`config.mk`:
```
export PLATFORM = asap7
export DESIGN_NAME = gpu_wb_prim_assembler
export DESIGN_NICKNAME = d
export VERILOG_FILES = /design/src/rtl/gpu_wb_prim_assembler.sv
export SDC_FILE = /design/constraint.sdc
export NUM_CORES = 1
export LEC_CHECK = 0
export BUFFER_PORTS_ARGS = -buffer_cell BUFx2_ASAP7_75t_R
export CAP_MARGIN = 10
export CORE_MARGIN = 2
export CORE_UTILIZATION = 41
export CORNER = TC
export DETAILED_ROUTE_END_ITERATION = 16
export HOLD_SLACK_MARGIN = 12.0
export PLACE_DENSITY = 0.65
export SLEW_MARGIN = 40
export SYNTH_ARGS = -nofsm -noshare
export SYNTH_HDL_FRONTEND = slang
export SYNTH_SLANG_ARGS = --single-unit
```
`constraint.sdc`:
```
# times in ps, capacitances in fF
create_clock -name I_CLOCK -period 320 [get_ports I_CLOCK]
set_input_delay 16 -clock I_CLOCK [delete_from_list [all_inputs] [get_ports I_CLOCK]]
set_output_delay 16 -clock I_CLOCK [all_outputs]
set_load 5 [all_outputs]
```
`src/rtl/gpu_wb_prim_assembler.sv`:
```
// Writeback-stage primitive assembler: collects SETVERTEX data into points, lines and
// triangles and queues them for the GPU stage. Define WB_STRIP_EN to enable triangle strips.
//
// state   | meaning
// IDLE    | no primitive open; vertex/end ops are protocol errors
// COLLECT | primitive open; vertices gathered into slots
module gpu_wb_prim_assembler #(
    parameter int VTX_W      = 30,
    parameter int COLOR_W    = 16,
    parameter int FIFO_DEPTH = 4
) (
    input  logic               I_CLOCK,
    input  logic               I_LOCK,
    input  logic               I_Valid,
    input  logic [2:0]         I_Op,
    input  logic [1:0]         I_PrimType,
    input  logic [VTX_W-1:0]   I_VertexData,
    input  logic [COLOR_W-1:0] I_ColorData,
    input  logic               I_GPUStallSignal,
    output logic               O_Stall,
    output logic               O_PrimValid,
    output logic [1:0]         O_PrimType,
    output logic [VTX_W-1:0]   O_VertexV1,
    output logic [VTX_W-1:0]   O_VertexV2,
    output logic [VTX_W-1:0]   O_VertexV3,
    output logic [COLOR_W-1:0] O_PrimColor,
    output logic [15:0]        O_PrimCount,
    output logic               O_Err
);

    localparam int PW = (FIFO_DEPTH > 1) ? $clog2(FIFO_DEPTH) : 1;
    localparam logic [PW:0] CNT_FULL = (PW+1)'(FIFO_DEPTH);

    localparam logic [2:0] OP_BEGIN  = 3'd1;
    localparam logic [2:0] OP_VERTEX = 3'd2;
    localparam logic [2:0] OP_END    = 3'd3;
    localparam logic [2:0] OP_COLOR  = 3'd4;

    typedef enum logic {IDLE, COLLECT} state_t;

    state_t state_q, state_d;
    logic   err_set;

    logic [1:0]         type_q;
    logic [1:0]         vcnt_q;
    logic [1:0]         need_n;
    logic [VTX_W-1:0]   slot0_q, slot1_q;
    logic [COLOR_W-1:0] color_q;

    logic accept, is_begin, is_vtx, is_end, is_color;
    logic push, pop;

    logic [VTX_W-1:0] push_v1, push_v2, push_v3;
    logic [1:0]       push_type;

    logic [VTX_W-1:0]   mem_v1 [FIFO_DEPTH];
    logic [VTX_W-1:0]   mem_v2 [FIFO_DEPTH];
    logic [VTX_W-1:0]   mem_v3 [FIFO_DEPTH];
    logic [1:0]         mem_type [FIFO_DEPTH];
    logic [COLOR_W-1:0] mem_color [FIFO_DEPTH];
    logic [PW-1:0]      wptr_q, rptr_q;
    logic [PW:0]        cnt_q;
    logic [15:0]        pcount_q;
    logic               err_q;

    assign O_Stall  = (cnt_q == CNT_FULL);
    assign accept   = I_Valid & ~O_Stall;
    assign is_begin = accept & (I_Op == OP_BEGIN);
    assign is_vtx   = accept & (I_Op == OP_VERTEX);
    assign is_end   = accept & (I_Op == OP_END);
    assign is_color = accept & (I_Op == OP_COLOR);

    always_ff @(negedge I_CLOCK) begin
        if (!I_LOCK) state_q <= IDLE;
        else         state_q <= state_d;
    end

    always_comb begin
        state_d = state_q;
        err_set = 1'b0;
        case (state_q)
            IDLE: begin
                if (is_begin)             state_d = COLLECT;
                else if (is_vtx | is_end) err_set = 1'b1;
            end
            COLLECT: begin
                if (is_end)        state_d = IDLE;
                else if (is_begin) err_set = 1'b1;
            end
            default: state_d = IDLE;
        endcase
    end

    always_comb begin
        case (type_q)
            2'd0:    need_n = 2'd1;
            2'd1:    need_n = 2'd2;
            default: need_n = 2'd3;
        endcase
    end

    assign push = is_vtx & (state_q == COLLECT) & ((vcnt_q + 2'd1) == need_n);
    assign pop  = (cnt_q != '0) & ~I_GPUStallSignal;

    // Slots the primitive does not use are zero so consumers see clean vertices.
    always_comb begin
        push_v1   = '0;
        push_v2   = '0;
        push_v3   = '0;
        push_type = (type_q == 2'd3) ? 2'd2 : type_q;
        case (type_q)
            2'd0: push_v1 = I_VertexData;
            2'd1: begin
                push_v1 = slot0_q;
                push_v2 = I_VertexData;
            end
            default: begin
                push_v1 = slot0_q;
                push_v2 = slot1_q;
                push_v3 = I_VertexData;
            end
        endcase
    end

    always_ff @(negedge I_CLOCK) begin
        if (!I_LOCK) begin
            type_q  <= 2'd0;
            vcnt_q  <= 2'd0;
            slot0_q <= '0;
            slot1_q <= '0;
            color_q <= '0;
            err_q   <= 1'b0;
        end else begin
            if (err_set)  err_q   <= 1'b1;
            if (is_color) color_q <= I_ColorData;
            if (is_begin) begin
`ifdef WB_STRIP_EN
                type_q <= I_PrimType;
`else
                type_q <= (I_PrimType == 2'd3) ? 2'd2 : I_PrimType;
`endif
                vcnt_q <= 2'd0;
            end else if (is_end) begin
                vcnt_q <= 2'd0;
            end else if (is_vtx && state_q == COLLECT) begin
                if (push) begin
`ifdef WB_STRIP_EN
                    // Strip keeps the two newest vertices and stays one short of a triangle.
                    if (type_q == 2'd3) begin
                        slot0_q <= slot1_q;
                        slot1_q <= I_VertexData;
                    end else begin
                        vcnt_q <= 2'd0;
                    end
`else
                    vcnt_q <= 2'd0;
`endif
                end else begin
                    if (vcnt_q == 2'd0) slot0_q <= I_VertexData;
                    else                slot1_q <= I_VertexData;
                    vcnt_q <= vcnt_q + 2'd1;
                end
            end
        end
    end

    always_ff @(negedge I_CLOCK) begin
        if (push) begin
            mem_v1[wptr_q]    <= push_v1;
            mem_v2[wptr_q]    <= push_v2;
            mem_v3[wptr_q]    <= push_v3;
            mem_type[wptr_q]  <= push_type;
            mem_color[wptr_q] <= color_q;
        end
    end

    always_ff @(negedge I_CLOCK) begin
        if (!I_LOCK) begin
            wptr_q   <= '0;
            rptr_q   <= '0;
            cnt_q    <= '0;
            pcount_q <= 16'd0;
        end else begin
            if (push) wptr_q <= wptr_q + 1'b1;
            if (pop) begin
                rptr_q   <= rptr_q + 1'b1;
                pcount_q <= pcount_q + 16'd1;
            end
            case ({push, pop})
                2'b10:   cnt_q <= cnt_q + 1'b1;
                2'b01:   cnt_q <= cnt_q - 1'b1;
                default: cnt_q <= cnt_q;
            endcase
        end
    end

    assign O_PrimValid = (cnt_q != '0);
    assign O_PrimType  = O_PrimValid ? mem_type[rptr_q]  : 2'd0;
    assign O_VertexV1  = O_PrimValid ? mem_v1[rptr_q]    : '0;
    assign O_VertexV2  = O_PrimValid ? mem_v2[rptr_q]    : '0;
    assign O_VertexV3  = O_PrimValid ? mem_v3[rptr_q]    : '0;
    assign O_PrimColor = O_PrimValid ? mem_color[rptr_q] : '0;
    assign O_PrimCount = pcount_q;
    assign O_Err       = err_q;

endmodule
```
==> impl_metrics.csv, run 1 <==
group,metric,value,unit
status,status,"finished with violations",
status,violations,"setup timing",
placed_design,gp_congestion,0.569,
global_route,grt_util_m3,20.0,%
timing,finClkSkew,10.1,ps
worst_hold_path,min-delay-start,"mem_v3[3][5]$_DFFE_NP_",
floorplan,fp-row-count,110,
timing,maxSlewViolCount,0,
yosys,seq_area_frac_synth,42.9,%
worst_hold_path,whs_endpoint,"mem_v3[3][5]$_DFFE_NP_",
clocking,cts.clk_slew.worst_paths,18,ps
routing,drtIter0Drc,531,
routing,wire_per_inst,2.51,um
clocking,ctsHoldBuffers,0,
global_route,grt_start_max_net_pins,46,
worst_setup_path,critical-path-max-stage-delay,76,ps
worst_setup_path,required,304,ps
worst_setup_path,worstSetupEndpointType,"primary output",
routing,wl,9.18,mm
yosys,synth_nets,2931,
worst_setup_path,cp_top_family,"buffers and inverters",
global_route,grtUsagem2,21.0,%
timing,rsz0062_at_grt,"true",
routing,num_vias,27000,
worst_setup_path,critPathBufInv,4,
routing,ant_nets,0,
power,ir_drop,5.99,mV
floorplan,start_util,41.4,%
layout,num-fill-cells,4291,
power,leakagePower,597,nW
floorplan,die_w,33.9,um
floorplan,coreArea,885,um2
yosys,ys_ff_latch,539,
worst_setup_path,r2r_setup_slack,-43,ps
routing,viasPerCell,7.37,
worst_setup_path,r2r-end,"mem_v2[0][20]$_DFFE_NP_",
layout,drive_above_1_share,53.5,%
routing,drc,0,
worst_hold_path,hp-class,"flip-flop to flip-flop",
worst_setup_path,reg2reg_from,"cnt_q[1]$_SDFFE_NN0P_",
layout,syn2layout_area_growth,26.1,%
clocking,cts_buffers,30,
floorplan,ioPinCount,182,
layout,final_common_cell,"DFFLQNx1",
worst_setup_path,worst_ep_arrival_time,527,ps
worst_setup_path,cp_max_fo,10,
global_route,grt_pass1_vias,24500,
clocking,cts_root_buf,"BUFx8",
layout,final_cell_mix,"DFFLQNx1, NAND2x1, BUFx3",
yosys,synthCells,2876,
global_route,grt.total_usage,9.15,%
floorplan,die_y,33.9,um
timing,setup_viol,618,
clocking,clk_latency,107,ps
power,powerDensity,9910,nW/um2
layout,final_cell_area,462,um2
worst_hold_path,hold_depth,2,
placed_design,place_hpwl,6.41,mm
clocking,cts_sinks,539,
placed_design,port_buffers,181,
worst_setup_path,worstSetupStartpointType,"flip-flop",
yosys,ys_types,36,
timing,worstMarginPinSlew,91.7,ps
timing,setup_ws,-223,ps
placed_design,dpl-instance-area,426,um2
yosys,yosysWarningCount,1,
layout,diodes,0,
worst_setup_path,critPathSlowestCell,"DFFLQNx3",
timing,hold_violations,0,
flow_run,timing.max_cap.violations,0,
yosys,synth.avg_cell_area,0.127,um2
layout,fin_util,52.2,%
worst_setup_path,path_class,"flip-flop to primary output",
worst_setup_path,reg2regPathDepth,10,
global_route,grt_busiest_layer,"M2",
clocking,tritoncts,"done",
placed_design,dp_slack,-109,ps
clocking,clk_path_buf_depth,3,
floorplan,die_area,1150,um2
clocking,htree_levels,1,
global_route,gr-total-overflow,0,
layout,nNetsFinal,3415,
timing,relSlewSlack,71.4,%
global_route,grt_pass1_wl,13.6,mm
global_route,grt_use_m4,1.90,%
routing,first_pass_iters,4,
yosys,synth_area,367,um2
worst_setup_path,cp_cell_sequence,"BUFx12f > BUFx6f > BUFx4f > NAND2x1 > OA211x2 > OA21x2 > BUFx2",
kinds of logic after synthesis:
group | Yosys count | synth area share, %
and+or+nand+nor | 912 | 22.1
xor gates and xnor gates | 6 | 0.270
buffers and inverters | 506 | 8.87
DFF | 539 | 42.9
AOI/OAI and AO/OA | 913 | 25.9
layer usage:
| metal | vias up | routed length, um |
|---|---|---|
| M7 | - | 0 |
| M3 | 1339 | 4670 |
| M1 | 10400 | - |
| M6 | 0 | 0 |
| M5 | 0 | 196 |
| M2 | 15000 | 3500 |
| M4 | 158 | 818 |
cell type report:
type / instances / area, um2 / share of cell area [%]
timing repair buffer: 680 / 81.3 / 17.6
clock buffer: 49 / 12.9 / 2.80
multi-input combinational: 1831 / 190 / 41.0
tap: 276 / 8.05 / 1.74
inverter: 278 / 12.3 / 2.65
clock inverter: 6 / 0.773 / 0.167
sequential: 539 / 157 / 34.0
synthesized netlist by cell type (all sizes together):
cell | number | area (um2)
DFFLQN | 539 | 157
NAND2 | 411 | 36.0
OA21 | 300 | 30.6
OA211 | 293 | 34.2
AO21 | 279 | 24.7
INV | 278 | 12.2
BUF | 228 | 20.3
AND2 | 196 | 17.2
NOR2 | 127 | 11.1
OR2 | 98 | 8.57
AND3 | 51 | 4.48
AOI21 | 32 | 3.73
OR3 | 8 | 0.700
OR5 | 8 | 0.933
OR4 | 7 | 0.714
AND5 | 5 | 1.28
XNOR2 | 4 | 0.671
AOI211 | 3 | 0.525
XOR2 | 2 | 0.321
AND4 | 1 | 0.102
AO211 | 1 | 0.233
AO221 | 1 | 0.146
AO22 | 1 | 0.146
AO31 | 1 | 0.233
AOI221 | 1 | 0.204
AOI22 | 1 | 0.146
stage by stage:
stage | hold slack (ps) | instances | setup TNS (ps) | power [W]
finish | 68.3 | 3659 | -37455 | 0.00458
global route | 69.4 | 3659 | -42172 | 0.00468
CTS | 68.5 | 3630 | -35504 | 0.00458
detailed placement | 66.1 | 3542 | -57395 | 0.00303
global placement | 65.4 | 3542 | -56239 | 0.00302
floorplan | 57.0 | 2876 | -26932 | 0.00279
worst max path at each step:
stage          cells after the start         endpoint                  start
2_1_floorplan                      5  O_PrimColor[10]  cnt_q[1]$_SDFFE_NN0P_
3_3_place_gp                       6   O_VertexV1[17]              flip-flop
3_5_place_dp                       6    O_VertexV2[1]              flip-flop
4_1_cts                            7   O_VertexV3[14]              flip-flop
5_1_grt                            6   O_VertexV1[29]              flip-flop
6_report                           7   O_PrimColor[1]              flip-flop
worst min-delay path: cells and delay by family (launching register included):
kind            cells  cell delay (ps)
flops               1               53
compound gates      1               18
buf+inv             1               12
state kept, by name, summed over array words and instances (netlist names), 2 cells and up, named ones only:
register     count
O_PrimCount     16
mem_color       64
type_q           2
mem_v3         120
mem_v1         120
mem_v2         120
color_q         16
slot0_q         30
wptr_q           2
cnt_q            3
rptr_q           2
vcnt_q           2
slot1_q         30
mem_type         8
power breakdown:
group	internal [W]	total [W]	leakage, nW	switching, W
clock	0.000855	0.00158	20.7	0.000724
sequential	0.00214	0.00222	118	0.0000815
combinational	0.000486	0.000780	459	0.000294
what timing repair did:
action / in CTS / in global routing
endpoints found under the setup margin: 576 / 621
gates resized for setup: 323 / 133
cloned: 19 / 9
setup buffers: 15 / 23
pin swaps: 14 / 39
Power figures use the tool's default switching activity.
==> inputs of run 2 (changes only) <==
--- a/config.mk
+++ b/config.mk
@@ -8,11 +8,11 @@
 export BUFFER_PORTS_ARGS = -buffer_cell BUFx2_ASAP7_75t_R
 export CAP_MARGIN = 10
 export CORE_MARGIN = 2
-export CORE_UTILIZATION = 41
+export CORE_UTILIZATION = 50
 export CORNER = TC
 export DETAILED_ROUTE_END_ITERATION = 16
 export HOLD_SLACK_MARGIN = 12.0
-export PLACE_DENSITY = 0.65
+export PLACE_DENSITY = 0.75
 export SLEW_MARGIN = 40
 export SYNTH_ARGS = -nofsm -noshare
 export SYNTH_HDL_FRONTEND = slang
==> constraint.sdc (replaced) <==
# times in ps, capacitances in fF
create_clock -name I_CLOCK -period 533 [get_ports I_CLOCK]
set_input_delay 26.65 -clock I_CLOCK [delete_from_list [all_inputs] [get_ports I_CLOCK]]
set_output_delay 26.65 -clock I_CLOCK [all_outputs]
set_load 10 [all_outputs]
==> impl_metrics.csv, run 2 (same netlist as run 1, synthesis figures left out) <==
group,metric,value,unit
worst_setup_path,required,506,ps
floorplan,start_util,50.8,%
routing,dr_wl_m4,957,um
floorplan,fp-row-count,99,
worst_setup_path,worstSetupStartpointType,"flip-flop",
routing,first_pass_iters,4,
power,leakagePower,470,nW
global_route,grt.total_usage,10.1,%
routing,wl_m2,3.18,mm
placed_design,dp.cells,3193,
timing,worstMarginPinSlew,170,ps
timing,hold_violations,0,
floorplan,coreArea,722,um2
global_route,grt_start_max_net_pins,64,
placed_design,place_hpwl,5.68,mm
routing,wl_m3,4.22,mm
routing,dr.max_layer_used,"M5",
layout,nNetsFinal,3040,
placed_design,dp_slack,-24.1,ps
layout,final_common_cell,"DFFLQNx1",
floorplan,die_w,31.1,um
status,violations,"setup timing",
layout,register_area,157,um2
layout,final_cell_mix,"DFFLQNx1, NAND2x1, OA21x2",
placed_design,gp_congestion,0.563,
power,p_sw,0.000640,W
layout,multi_input_area,177,um2
clocking,cts_root_buf,"BUFx8",
floorplan,die_area,966,um2
worst_setup_path,cp_cell_sequence,"BUFx6f > BUFx6f > OA211x2 > OA21x2 > BUFx2",
flow_run,timing.max_cap.violations,0,
power,p_sw_share,24.8,%
clocking,htree_levels,1,
routing,viasPerCell,7.82,
clocking,clk_path_buf_depth,3,
layout,fin_util,56.0,%
layout,num-fill-cells,3469,
global_route,gr-total-overflow,0,
routing,drc,0,
worst_setup_path,cpMostUsedCell,"BUFx6f",
timing,finClkSkew,11.3,ps
clocking,cts.clk_slew.worst_paths,16,ps
worst_hold_path,hp-class,"flip-flop to flip-flop",
layout,syn2layout_area_growth,10.2,%
power,clkPwrFrac,34.0,%
worst_setup_path,cp_max_fo,13,
worst_setup_path,critPathSlowestCell,"DFFLQNx3",
routing,num_vias,25500,
clocking,cts_buffers,29,
floorplan,ioPinCount,182,
worst_setup_path,worst_ep_arrival_time,636,ps
placed_design,dpl-instance-area,382,um2
routing,ant_nets,0,
routing,wl,8.53,mm
clocking,clk_latency,107,ps
routing,drtIter0Drc,672,
status,status,"finished with violations",
global_route,grt_pass1_vias,22900,
placed_design,port_buffers,181,
timing,maxSlewViolCount,0,
worst_setup_path,path_class,"flip-flop to primary output",
worst_setup_path,worstSetupEndpointType,"primary output",
power,ir_drop,4.20,mV
layout,fin_cells,3256,
clocking,ctsHoldBuffers,0,
timing,rsz0062_at_grt,"true",
layout,drive_above_1_share,43.0,%
power,p_seq_share,51.7,%
layout,diodes,0,
worst_hold_path,min-delay-start,"mem_color[1][10]$_DFFE_NP_",
power,powerDensity,6400,nW/um2
timing,fin_hold_ws,60.2,ps
timing,setup_ws,-129,ps
routing,wire_per_inst,2.62,um
layout,final_cell_area,404,um2
clocking,tritoncts,"done",
layout,reg_top3,"mem_v1 (120), mem_v2 (120), mem_v3 (120)",
worst_setup_path,critical-path-max-stage-delay,95,ps
timing,setup_viol,111,
clocking,cts_sinks,539,
power,p_int,0.00195,W
timing,relSlewSlack,47.0,%
global_route,grt_pass1_wl,12.7,mm
floorplan,die_y,31.1,um
power,p_comb_share,14.3,%
worst_setup_path,reg2reg_from,"cnt_q[2]$_SDFFE_NN0P_",
run 2: changes by cell type in the layout (fill, tap and decap cells not counted), sizes merged:
cell / change
BUF: -374
CKINVDC: -1
run 2: per-stage QoR:
stage | TNS (ps) | power [W]
after global routing | -14388 | 0.00264
after global placement | -1396 | 0.00172
after floorplan | 0 | 0.00167
after detailed placement | -2112 | 0.00173
final | -13353 | 0.00259
after CTS | -13065 | 0.00258
run 2: layout make-up:
| type | instances | share of cell area [%] |
|---|---|---|
| clock buffers | 49 | 2.89 |
| clock inverters | 5 | 0.123 |
| inverters | 278 | 3.03 |
| multi-input cells | 1831 | 43.9 |
| flip-flops and latches | 539 | 38.9 |
| well taps | 248 | 1.79 |
| repair buffers | 306 | 9.36 |
run 2: per-layer routing:
layer / GRT usage, % / vias up
M7: 0 / -
M4: 2.33 / 157
M3: 21.3 / 1530
M2: 23.9 / 14100
M6: 0 / 0
M1: - / 9688
M5: 1.36 / 0
run 2: power by group through the flow:
stage / combinational, W / clock [W] / sequential (W)
3_5_place_dp: 0.000351 / 0 / 0.00138
4_1_cts: 0.000364 / 0.000880 / 0.00134
5_1_grt: 0.000384 / 0.000915 / 0.00134
3_3_place_gp: 0.000347 / 0 / 0.00138
6_report: 0.000369 / 0.000880 / 0.00134
2_1_floorplan: 0.000297 / 0 / 0.00137
run 2: worst max-delay path, delay by kind of cell (launching register included):
family,cells,cell delay (ps)
buf+inv,3,99
flops,1,95
compound gates,2,59
run 2: worst paths after layout:
check	endpoint	depth (start not counted)	slack, ps
max	O_VertexV3[23]	5	-129
min	mem_color[1][10]$_DFFE_NP_	1	60
max reg2reg	mem_v3[2][24]$_DFFE_NP_	8	162
min reg2reg	mem_color[1][10]$_DFFE_NP_	1	60
run 2: repair_timing:
item,in CTS,in global routing
setup buffers,2,1
pin swaps,0,6
setup endpoints to repair,114,121
resized for setup,215,78
cloned,1,3
==> inputs of run 3 (changes only) <==
--- a/config.mk
+++ b/config.mk
@@ -5,6 +5,7 @@
 export SDC_FILE = /design/constraint.sdc
 export NUM_CORES = 1
 export LEC_CHECK = 0
+export ABC_AREA = 1
 export BUFFER_PORTS_ARGS = -buffer_cell BUFx2_ASAP7_75t_R
 export CAP_MARGIN = 10
 export CORE_MARGIN = 2
@@ -13,6 +14,7 @@
 export DETAILED_ROUTE_END_ITERATION = 16
 export HOLD_SLACK_MARGIN = 12.0
 export PLACE_DENSITY = 0.75
+export SETUP_SLACK_MARGIN = 5.0
 export SLEW_MARGIN = 40
 export SYNTH_ARGS = -nofsm -noshare
 export SYNTH_HDL_FRONTEND = slang
==> impl_metrics.csv, run 3 <==
group,metric,value,unit
layout,final_cell_area,402,um2
global_route,grt_start_max_net_pins,66,
power,p_comb_share,48.7,%
layout,num-fill-cells,3377,
floorplan,fp-row-count,98,
routing,wl,8.17,mm
layout,final_cell_mix,"DFFLQNx1, AO21x1, NAND2x1",
routing,num_vias,24600,
layout,nNetsFinal,2869,
yosys,synth_top_area_cell,"DFFLQNx1",
layout,fin_cells,3082,
status,status,"finished with violations",
global_route,grt_pass1_wl,12.3,mm
worst_setup_path,worstSetupStartpointType,"flip-flop",
layout,diodes,0,
yosys,synthCells,2648,
timing,setup_ws,-127,ps
routing,dr_wl_m4,920,um
power,powerDensity,10900,nW/um2
yosys,synth_comb_area_leader,"compound AO/OA/AOI/OAI gates",
routing,wire_per_inst,2.65,um
yosys,synthAdderAreaFrac,0,%
floorplan,coreArea,704,um2
power,p_sw,0.00178,W
timing,relSlewSlack,45.1,%
placed_design,dpl-instance-area,378,um2
floorplan,die_area,941,um2
yosys,synth_area,356,um2
timing,maxSlewViolCount,0,
placed_design,port_buffers,181,
layout,final_common_cell,"DFFLQNx1",
yosys,synth_compound_area_share,33.8,%
worst_setup_path,worst_ep_arrival_time,634,ps
power,p_int,0.00261,W
clocking,cts_sinks,539,
layout,drive_above_1_share,29.7,%
routing,wl_m2,3.08,mm
floorplan,die_y,30.7,um
power,clkPwrFrac,20.4,%
yosys,yosysMostFrequentCell,"DFFLQNx1",
clocking,ctsHoldBuffers,0,
flow_run,timing.max_cap.violations,0,
yosys,yosysWarningCount,1,
yosys,synth_ff_type,"DFFLQNx1",
global_route,gr-total-overflow,0,
routing,ant_nets,0,
yosys,ys_ff_latch,539,
yosys,synth.avg_cell_area,0.134,um2
placed_design,place_hpwl,5.79,mm
routing,drtIter0Drc,497,
status,violations,"setup timing",
routing,first_pass_iters,4,
yosys,synth_common_cells,"DFFLQNx1, AO21x1, NAND2x1",
clocking,cts_buffers,29,
worst_setup_path,path_class,"flip-flop to primary output",
worst_setup_path,cp_max_fo,24,
power,leakagePower,435,nW
global_route,grt.total_usage,9.99,%
layout,syn2layout_area_growth,13.0,%
worst_hold_path,hp-class,"flip-flop to flip-flop",
clocking,htree_levels,1,
routing,drc,0,
power,power.total,0.00439,W
yosys,synth_xor_area_share,0.0451,%
yosys,yosysTopAreaCellShare,44.2,%
timing,rsz0062_at_grt,"true",
yosys,synth-simple-area-share,15.6,%
timing,setup_viol,112,
timing,worstMarginPinSlew,176,ps
placed_design,dp.cells,3013,
power,p_sw_share,40.5,%
placed_design,gp_congestion,0.567,
floorplan,ioPinCount,182,
yosys,seq_area_frac_synth,44.2,%
worst_setup_path,worstSetupEndpointType,"primary output",
floorplan,die_w,30.7,um
clocking,cts_root_buf,"BUFx8",
timing,finClkSkew,10.7,ps
clocking,cts.clk_slew.worst_paths,19,ps
power,ir_drop,7.18,mV
routing,wl_m3,3.95,mm
yosys,async_reset_ff_share,0,%
yosys,synth_nets,2703,
placed_design,dp_slack,-27.7,ps
global_route,grt_pass1_vias,22200,
power,p_seq_share,30.9,%
timing,hold_violations,0,
yosys,synth_area_leaders,"DFFLQNx1, AO21x1, NAND2x1, OA21x2, AOI21x1",
clocking,clk_path_buf_depth,3,
yosys,ys_types,28,
clocking,clk_latency,105,ps
floorplan,start_util,50.5,%
routing,viasPerCell,7.98,
clocking,tritoncts,"done",
worst_setup_path,required,506,ps
layout,reg_top3,"mem_v1 (120), mem_v2 (120), mem_v3 (120)",
==> run 3: changes by cell type after synthesis, moves of 60 or more <==
cell     previous run  this run
OAI21x1             0       115
AND2x2            195        36
INVx1             277        80
OA21x2            300       360
AO21x1            262       470
OA211x2           293        18
OR2x2              98         1
AOI21x1            32       146
==> run 3: what timing repair did <==
action | in CTS | in global routing
gates cloned | 0 | 6
pin swaps | 6 | 5
gates resized for setup | 214 | 125
setup buffers | 4 | 5
endpoints found under the setup margin | 117 | 126
==> run 3: stage by stage <==
stage          hold WS [ps]  setup TNS (ps)  util, %
2_1_floorplan          53.6               0        -
3_3_place_gp           54.8           -4273     53.7
3_5_place_dp           55.7           -4939     53.7
4_1_cts                60.1          -12789     56.3
5_1_grt                60.7          -14315     57.1
6_report               59.6          -12964     57.1
==> run 3: layout make-up <==
class / count / area [um2] / share of cell area [%]
timing repair buffer: 357 / 45.0 / 11.2
clock buffer: 49 / 12.2 / 3.03
timing repair inverter: 1 / 0.0875 / 0.0218
multi-input combinational: 1803 / 176 / 43.8
sequential: 539 / 157 / 39.1
inverter: 83 / 3.97 / 0.986
tap: 246 / 7.17 / 1.78
clock inverter: 4 / 0.598 / 0.149
==> run 3: worst paths after layout <==
kind / slack (ps) / cells after the start / start / endpoint
setup / recovery: -127 / 6 / flip-flop / O_PrimType[1]
hold reg to reg: 60 / 1 / mem_v3[2][0]$_DFFE_NP_ / mem_v3[2][0]$_DFFE_NP_
setup reg to reg: 164 / 7 / type_q[1]$_SDFFE_NN0P_ / mem_v2[2][27]$_DFFE_NP_
hold / removal: 60 / 1 / mem_v3[2][0]$_DFFE_NP_ / mem_v3[2][0]$_DFFE_NP_
==> run 3: worst max-delay path, cell delays in order, from the launching register on <==
cell	delay, ps
DFFLQNx3	93
BUFx6f	36
BUFx12f	24
AO21x1	27
AO21x1	24
AOI21x1	13
BUFx3	33
==> run 3: kinds of logic after synthesis <==
| logic type | Yosys count |
|---|---|
| and+or+nand+nor | 630 |
| buffers and inverters | 306 |
| xor gates and xnor gates | 1 |
| DFF | 539 |
| AOI/OAI and AO/OA | 1172 |
==> run 3: routing by layer <==
| metal | GRT usage [%] | share of wire (%) |
|---|---|---|
| M6 | 0 | 0 |
| M7 | 0.0356 | 0.049 |
| M5 | 1.71 | 2.6 |
| M2 | 24.3 | 38 |
| M3 | 20.2 | 48 |
| M4 | 2.30 | 11 |
==> run 3: power by group through the flow <==
stage	Combinational [W]	Clock [W]	Sequential, W
global placement	0.00184	0	0.00140
global route	0.00221	0.000931	0.00136
detailed placement	0.00185	0	0.00140
floorplan	0.00142	0	0.00139
CTS	0.00204	0.000898	0.00136
finish	0.00214	0.000896	0.00136
